File: src/rtl/icache_if.sv
// Fetcher, memory-controller, invalidate and flush signals of the instruction cache.
// slave is the cache side; master is the environment (fetcher, memory controller, ROB).
interface icache_if;
    logic        in_fetcher_ce;
    logic [31:0] in_fetcher_addr;
    logic        out_fetcher_ce;
    logic [31:0] out_fetcher_inst;
    logic        out_mem_ce;
    logic [31:0] out_mem_addr;
    logic        in_mem_ce;
    logic [31:0] in_mem_data;
    logic        in_inv_ce;
    logic [31:0] in_inv_addr;
    logic        in_rob_misbranch;

    modport slave (
        input  in_fetcher_ce,
        input  in_fetcher_addr,
        output out_fetcher_ce,
        output out_fetcher_inst,
        output out_mem_ce,
        output out_mem_addr,
        input  in_mem_ce,
        input  in_mem_data,
        input  in_inv_ce,
        input  in_inv_addr,
        input  in_rob_misbranch
    );

    modport master (
        output in_fetcher_ce,
        output in_fetcher_addr,
        input  out_fetcher_ce,
        input  out_fetcher_inst,
        input  out_mem_ce,
        input  out_mem_addr,
        output in_mem_ce,
        output in_mem_data,
        output in_inv_ce,
        output in_inv_addr,
        output in_rob_misbranch
    );
endinterface

File: src/rtl/icache.sv
// Direct-mapped, one-word-per-line instruction cache with single-cycle hits,
// one outstanding memory read on a miss, misbranch flush and store invalidation.
module icache #(
    parameter int INDEX_BITS = 6
) (
    input  logic     clk,
    input  logic     rst,
    input  logic     rdy,
    icache_if.slave  bus
);
    localparam int TAG_BITS = 16 - INDEX_BITS;
    localparam int LINES    = 1 << INDEX_BITS;

    // state    | meaning
    // IDLE     | accepting fetches; hits answered next cycle
    // WAIT_MEM | read issued to memory controller, waiting for in_mem_ce
    typedef enum logic {
        IDLE,
        WAIT_MEM
    } state_t;

    state_t state_q, state_nxt;

    logic [LINES-1:0]    valid_q;
    logic [TAG_BITS-1:0] tag_q  [LINES];
    logic [31:0]         data_q [LINES];

    logic        fetch_ce_nxt;
    logic [31:0] fetch_inst_nxt;
    logic        mem_ce_nxt;
    logic [31:0] mem_addr_nxt;
    logic        fill_en;

    logic [INDEX_BITS-1:0] req_idx, fill_idx, inv_idx;
    logic [TAG_BITS-1:0]   req_tag, fill_tag, inv_tag;
    logic                  req_cacheable, fill_cacheable, req_hit, inv_en;

    assign req_idx        = bus.in_fetcher_addr[INDEX_BITS+1:2];
    assign req_tag        = bus.in_fetcher_addr[17:INDEX_BITS+2];
    assign req_cacheable  = (bus.in_fetcher_addr[17:16] != 2'b11);
    assign req_hit        = req_cacheable && valid_q[req_idx] && (tag_q[req_idx] == req_tag);

    // The latched request address doubles as the fill address.
    assign fill_idx       = bus.out_mem_addr[INDEX_BITS+1:2];
    assign fill_tag       = bus.out_mem_addr[17:INDEX_BITS+2];
    assign fill_cacheable = (bus.out_mem_addr[17:16] != 2'b11);

    assign inv_idx        = bus.in_inv_addr[INDEX_BITS+1:2];
    assign inv_tag        = bus.in_inv_addr[17:INDEX_BITS+2];
    // A store landing on the index being filled this cycle must not leave stale data valid.
    assign inv_en         = bus.in_inv_ce &&
                            ((valid_q[inv_idx] && (tag_q[inv_idx] == inv_tag)) ||
                             (fill_en && (fill_idx == inv_idx)));

    always_comb begin
        state_nxt      = state_q;
        fetch_ce_nxt   = 1'b0;
        fetch_inst_nxt = bus.out_fetcher_inst;
        mem_ce_nxt     = 1'b0;
        mem_addr_nxt   = bus.out_mem_addr;
        fill_en        = 1'b0;
        case (state_q)
            IDLE: begin
                if (bus.in_fetcher_ce && !bus.in_rob_misbranch) begin
                    if (req_hit) begin
                        fetch_ce_nxt   = 1'b1;
                        fetch_inst_nxt = data_q[req_idx];
                    end else begin
                        mem_ce_nxt   = 1'b1;
                        mem_addr_nxt = bus.in_fetcher_addr;
                        state_nxt    = WAIT_MEM;
                    end
                end
            end
            WAIT_MEM: begin
                if (bus.in_mem_ce) begin
                    fill_en   = fill_cacheable;
                    state_nxt = IDLE;
                    if (!bus.in_rob_misbranch) begin
                        fetch_ce_nxt   = 1'b1;
                        fetch_inst_nxt = bus.in_mem_data;
                    end
                end else if (bus.in_rob_misbranch) begin
                    state_nxt = IDLE;
                end
            end
            default: state_nxt = IDLE;
        endcase
    end

    always_ff @(posedge clk) begin
        if (rst) begin
            state_q              <= IDLE;
            bus.out_fetcher_ce   <= 1'b0;
            bus.out_fetcher_inst <= 32'h0;
            bus.out_mem_ce       <= 1'b0;
            bus.out_mem_addr     <= 32'h0;
        end else if (rdy) begin
            state_q              <= state_nxt;
            bus.out_fetcher_ce   <= fetch_ce_nxt;
            bus.out_fetcher_inst <= fetch_inst_nxt;
            bus.out_mem_ce       <= mem_ce_nxt;
            bus.out_mem_addr     <= mem_addr_nxt;
        end
    end

    // Invalidate is applied after the fill so it takes precedence on the same line.
    always_ff @(posedge clk) begin
        if (rst) begin
            valid_q <= '0;
        end else if (rdy) begin
            if (fill_en) begin
                valid_q[fill_idx] <= 1'b1;
            end
            if (inv_en) begin
                valid_q[inv_idx] <= 1'b0;
            end
        end
    end

    always_ff @(posedge clk) begin
        if (rdy && fill_en) begin
            tag_q[fill_idx]  <= fill_tag;
            data_q[fill_idx] <= bus.in_mem_data;
        end
    end
endmodule
File: src/flat_wrapper.sv
// flat-port wrapper written by rule: the top's interface ports become plain ports
module icache_flat 
#(
    parameter int INDEX_BITS = 6
)
  (clk, rst, rdy, bus_in_fetcher_ce, bus_in_fetcher_addr, bus_out_fetcher_ce, bus_out_fetcher_inst, bus_out_mem_ce, bus_out_mem_addr, bus_in_mem_ce, bus_in_mem_data, bus_in_inv_ce, bus_in_inv_addr, bus_in_rob_misbranch);
  icache_if bus_i ();
  input  logic clk;
  input  logic rst;
  input  logic rdy;
  input wire logic [$bits(bus_i.in_fetcher_ce)-1:0] bus_in_fetcher_ce;
  input wire logic [$bits(bus_i.in_fetcher_addr)-1:0] bus_in_fetcher_addr;
  output wire logic [$bits(bus_i.out_fetcher_ce)-1:0] bus_out_fetcher_ce;
  output wire logic [$bits(bus_i.out_fetcher_inst)-1:0] bus_out_fetcher_inst;
  output wire logic [$bits(bus_i.out_mem_ce)-1:0] bus_out_mem_ce;
  output wire logic [$bits(bus_i.out_mem_addr)-1:0] bus_out_mem_addr;
  input wire logic [$bits(bus_i.in_mem_ce)-1:0] bus_in_mem_ce;
  input wire logic [$bits(bus_i.in_mem_data)-1:0] bus_in_mem_data;
  input wire logic [$bits(bus_i.in_inv_ce)-1:0] bus_in_inv_ce;
  input wire logic [$bits(bus_i.in_inv_addr)-1:0] bus_in_inv_addr;
  input wire logic [$bits(bus_i.in_rob_misbranch)-1:0] bus_in_rob_misbranch;
  assign bus_i.in_fetcher_ce = bus_in_fetcher_ce;
  assign bus_i.in_fetcher_addr = bus_in_fetcher_addr;
  assign bus_out_fetcher_ce = bus_i.out_fetcher_ce;
  assign bus_out_fetcher_inst = bus_i.out_fetcher_inst;
  assign bus_out_mem_ce = bus_i.out_mem_ce;
  assign bus_out_mem_addr = bus_i.out_mem_addr;
  assign bus_i.in_mem_ce = bus_in_mem_ce;
  assign bus_i.in_mem_data = bus_in_mem_data;
  assign bus_i.in_inv_ce = bus_in_inv_ce;
  assign bus_i.in_inv_addr = bus_in_inv_addr;
  assign bus_i.in_rob_misbranch = bus_in_rob_misbranch;
  icache #(.INDEX_BITS(INDEX_BITS)) u_core (.clk(clk), .rst(rst), .rdy(rdy), .bus(bus_i));
endmodule
File: config.mk
export PLATFORM = asap7
export DESIGN_NAME = icache_flat
export DESIGN_NICKNAME = d
export VERILOG_FILES = /design/src/rtl/icache_if.sv /design/src/rtl/icache.sv /design/src/flat_wrapper.sv
export SDC_FILE = /design/constraint.sdc
export NUM_CORES = 2
export LEC_CHECK = 0
export BUFFER_PORTS_ARGS = -buffer_cell BUFx4_ASAP7_75t_R
export CAP_MARGIN = 10
export CELL_PAD_IN_SITES_DETAIL_PLACEMENT = 2
export CELL_PAD_IN_SITES_GLOBAL_PLACEMENT = 2
export CORE_MARGIN = 1.5
export CORE_UTILIZATION = 42
export CORNER = WC
export CTS_CLUSTER_SIZE = 28
export DETAILED_ROUTE_END_ITERATION = 6
export GPL_ROUTABILITY_DRIVEN = 0
export PLACE_DENSITY = 0.92
export SLEW_MARGIN = 15
export SYNTH_ARGS = -nofsm -noshare
export SYNTH_HDL_FRONTEND = slang
export SYNTH_SLANG_ARGS = --single-unit
File: constraint.sdc
# times in ps, capacitances in fF
create_clock -name clk -period 980 [get_ports clk]
set_input_delay 147 -clock clk [delete_from_list [all_inputs] [get_ports clk]]
set_output_delay 147 -clock clk [all_outputs]
set_load 2 [all_outputs]
==> impl_metrics.yaml <==
power_and_ir_drop:
  power.share.sequential: 0.467
  share_comb_of_total_power: 0.099
  irDropWorstVdd_v: 0.002085
  power.leakage_nw: 27520
  total_switching_power_mw: 1.370
  clockPowerShare: 0.435
  sw_ratio: 0.2307
  internal_power_mw: 4.542
  power_density_nw_per_um2: 2847
finish:
  area_growth_pct: 3.151
  design.final.nets: 15730
  post-route-util: 0.4354
  post_route_cells_drive_above_1_share: 0.2579
  antenna-diode-count: 0
setup_path:
  critical_path_class: "in -> reg"
  cp_data_arrival_time_ps: 999
  cpPeakStageDelay_ps: 88
  timing.critical_path.cells: "BUFx4 -> NAND2x1 -> BUFx3 -> NOR2x1 -> BUFx3 -> AOI22x1 -> AND4x1 -> OA22x2 -> AND4x1 -> XNOR2x2 -> OR5x1 -> OA21x2 -> BUFx6f -> OA211x2"
  worst-endpoint-required_ps: 1141
  critical_path_peak_fanout: 36
  critPathBufInv: 4
  crit_slowest_cell: "BUFx3_ASAP7_75t_R"
  cp-end-kind: "flop"
  critPathTopFamily: "simple AND/OR/NAND/NOR gates"
  start_kind: "input pin"
logic_synthesis:
  synth-adder-area-share: 0
  syn-mean-instance-area_um2: 0.1232
  dominant_combinational_cell_family_by_area_after_synthesis: "compound AO/OA/AOI/OAI gates"
  synth-simple-area-share: 0.2309
  post_synth_instance_area_um2: 2023
  yosys_warnings: 1
  netlist_instances: 16420
  yosysUniqueCellTypes: 48
  synth_async_sr_flop_share: 0
  synthFlopType: "DFFHQNx1_ASAP7_75t_R"
  synth.yosys.seq_area_share: 0.4064
  synth_compound_gate_area_share: 0.2685
  synth-xor-area-share: 0.001593
  synthesized_netlist_net_count: 16520
  yosys_register_bits: 2819
die:
  die_area_um2: 5241
  fp.dieW_um: 72.40
  core.rowCount: 256
  area_of_the_core_um2: 4793
  initial_utilization: 0.4221
  floorplan.io_pins: 169
  die_height_um: 72.40
grt:
  grt_start_max_net_pins: 90
  wire_length_of_the_first_global_routing_pass_mm: 99.01
  first_global_vias: 145100
  grt.total_usage: 0.1558
  grt_remaining_overflow: 0
clock_tree:
  root_buffer: "BUFx16f_ASAP7_75t_R"
  cts_setup_buffers: 0
  clock_path_buffers: 4
  cts_sinks: 2819
  numCtsBuffers: 167
  tritoncts: "done"
  postCtsHoldBufs: 0
  post_cts_resize_count: 0
  cts_max_level: 4
  path_clk_slew_ps: 23
  worst_skew_pair.late_latency_ps: 186
timing:
  maxSlewHeadroom: 0.1055
  final.period_utilization: 0.8551
  grt_setup_unrepaired: "false"
  finalSetupViolCount: 0
  timing.final.crit_period_ps: 838.0
  clock-skew-final_ps: 22.84
  slew_violations: 0
  fmax_mhz: 1193
  tightest_slew_ps: 286.2
  final.setup.tns_ps: 0
  number_of_hold_violations_in_the_final_report: 0
drt:
  detailedRoute.firstPassIterationCount: 6
  detail_route.drc_violations: 0
  via_count: 160800
  totalWireLength_mm: 71.79
  drtAntennaViolNets: 0
  dr.first_iter.drc_count: 4254
  wire_per_inst_um: 4.345
  via_per_inst: 9.733
status:
  run_status: "finished clean"
placement:
  port-buffer-count: 152
  dpl.hpwl_mm: 43.78
min_path:
  worst_min_delay_path_class: "in -> reg"
flow_run:
  max_cap_violations: 0
-- area by class of cell --
type                            instances  area, um^2
Inverter                             1270       56.31
Clock buffer                          259       86.36
Multi-Input combinational cell      10560        1013
Clock inverter                         40       4.724
Fill cell                           28000        2706
Timing Repair Buffer                  811       81.31
Sequential cell                      2819       822.1
Tap cell                              770       22.45
-- power groups by stage --
| stage | Clock [mW] | Sequential, mW | Combinational, mW |
|---|---|---|---|
| finish | 2.58 | 2.77 | 0.587 |
| global placement | 0 | 2.86 | 0.563 |
| global route | 2.65 | 2.77 | 0.598 |
| detailed placement | 0 | 2.86 | 0.569 |
| floorplan | 0 | 2.86 | 0.464 |
| CTS | 2.56 | 2.77 | 0.573 |
-- synthesized netlist by cell type (11+ instances only) --
library cell             n  area, um^2
DFFHQNx1_ASAP7_75t_R  2819       822.0
AO21x1_ASAP7_75t_R    2473       216.3
NAND2x1_ASAP7_75t_R   1867       163.3
BUFx2_ASAP7_75t_R     1658       120.9
OA211x2_ASAP7_75t_R   1385       161.5
INVx1_ASAP7_75t_R     1267       55.42
AND3x1_ASAP7_75t_R    1192       104.3
NOR2x1_ASAP7_75t_R    1156       101.1
OA21x2_ASAP7_75t_R     818       83.49
OR3x1_ASAP7_75t_R      566       49.51
OA22x2_ASAP7_75t_R     270       39.37
AND2x2_ASAP7_75t_R     204       17.85
OR2x2_ASAP7_75t_R      157       13.73
BUFx3_ASAP7_75t_R      101       8.835
AND4x1_ASAP7_75t_R      86       8.777
OAI21x1_ASAP7_75t_R     81       9.448
OR4x1_ASAP7_75t_R       44       4.491
AOI211x1_ASAP7_75t_R    32       5.599
OAI22x1_ASAP7_75t_R     29       4.228
AO221x1_ASAP7_75t_R     27       3.937
AOI21x1_ASAP7_75t_R     27       3.149
OA33x2_ASAP7_75t_R      23       3.353
OA222x2_ASAP7_75t_R     16       2.799
AO33x2_ASAP7_75t_R      15       2.187
AO31x2_ASAP7_75t_R      14       3.266
BUFx6f_ASAP7_75t_R      12       1.750
AOI22x1_ASAP7_75t_R     11       1.604
XOR2x2_ASAP7_75t_R      11       1.764
-- per-layer routing --
metal | vias to the layer above | GRT usage | share of wire | wire (um)
M1 | 54030 | - | - | -
M2 | 91690 | 0.3413 | 0.32 | 22790
M3 | 13510 | 0.3234 | 0.48 | 34650
M4 | 1501 | 0.05619 | 0.16 | 11520
M5 | 89 | 0.03540 | 0.037 | 2636
M6 | 26 | 0.0007917 | 0.0014 | 101
M7 | - | 0.001531 | 0.0013 | 92
-- state kept, by name (all words and copies together), names as in the netlist --
signal                       cells
u_core.bus.out_mem_addr         32
u_core.bus.out_fetcher_ce        1
u_core.bus.out_mem_ce            1
u_core.valid_q                  64
u_core.tag_q                   640
u_core.bus.out_fetcher_inst     32
u_core.data_q                 2048
u_core.state_q                   1
-- through the flow --
stage          instance area [um^2]  hold WS (ps)  setup WS, ps  std cells  power (mW)
3_5_place_dp                   1994         96.09         4.420      16220       3.430
4_1_cts                        2085         3.439         190.6      16520       5.909
3_3_place_gp                   1993         95.90         7.792      16210       3.423
5_1_grt                        2087         25.53         158.2      16530       6.018
6_report                       2087         30.69         142.0      16530       5.940
2_1_floorplan                  2023         94.02         108.1      16420       3.321
-- cell usage in the layout (no fill, tap or decap), drive strengths merged, types with 567 or more instances in the layout --
cell / instances
BUF: 1070
DFFHQN: 2819
OA211: 1385
OA21: 818
AO21: 2473
INV: 1306
NOR2: 1158
OR3: 567
NAND2: 1869
AND3: 1192
-- path summary, 6_finish.rpt --
path | startpoint | endpoint | slack [ps] | depth (start not counted)
max | bus_in_inv_addr[4] | u_core.valid_q[41] | 142 | 14
min | rst | u_core.state_q | 31 | 2
max reg2reg | u_core.state_q | u_core.data_q[27][21] | 148 | 8
min reg2reg | u_core.data_q[44][4] | u_core.data_q[44][4] | 97 | 2
-- cells by family (layout without fill, tap and decap cells) --
kind of cell              after synthesis  count (layout)
AOI/OAI and AO/OA                    5237            5237
xor gates and xnor gates               20              20
DFF                                  2819            2819
buffers and inverters                3044            2380
and+or+nand+nor                      5299            5299
Note: power is estimated with default switching activity, not from simulation.
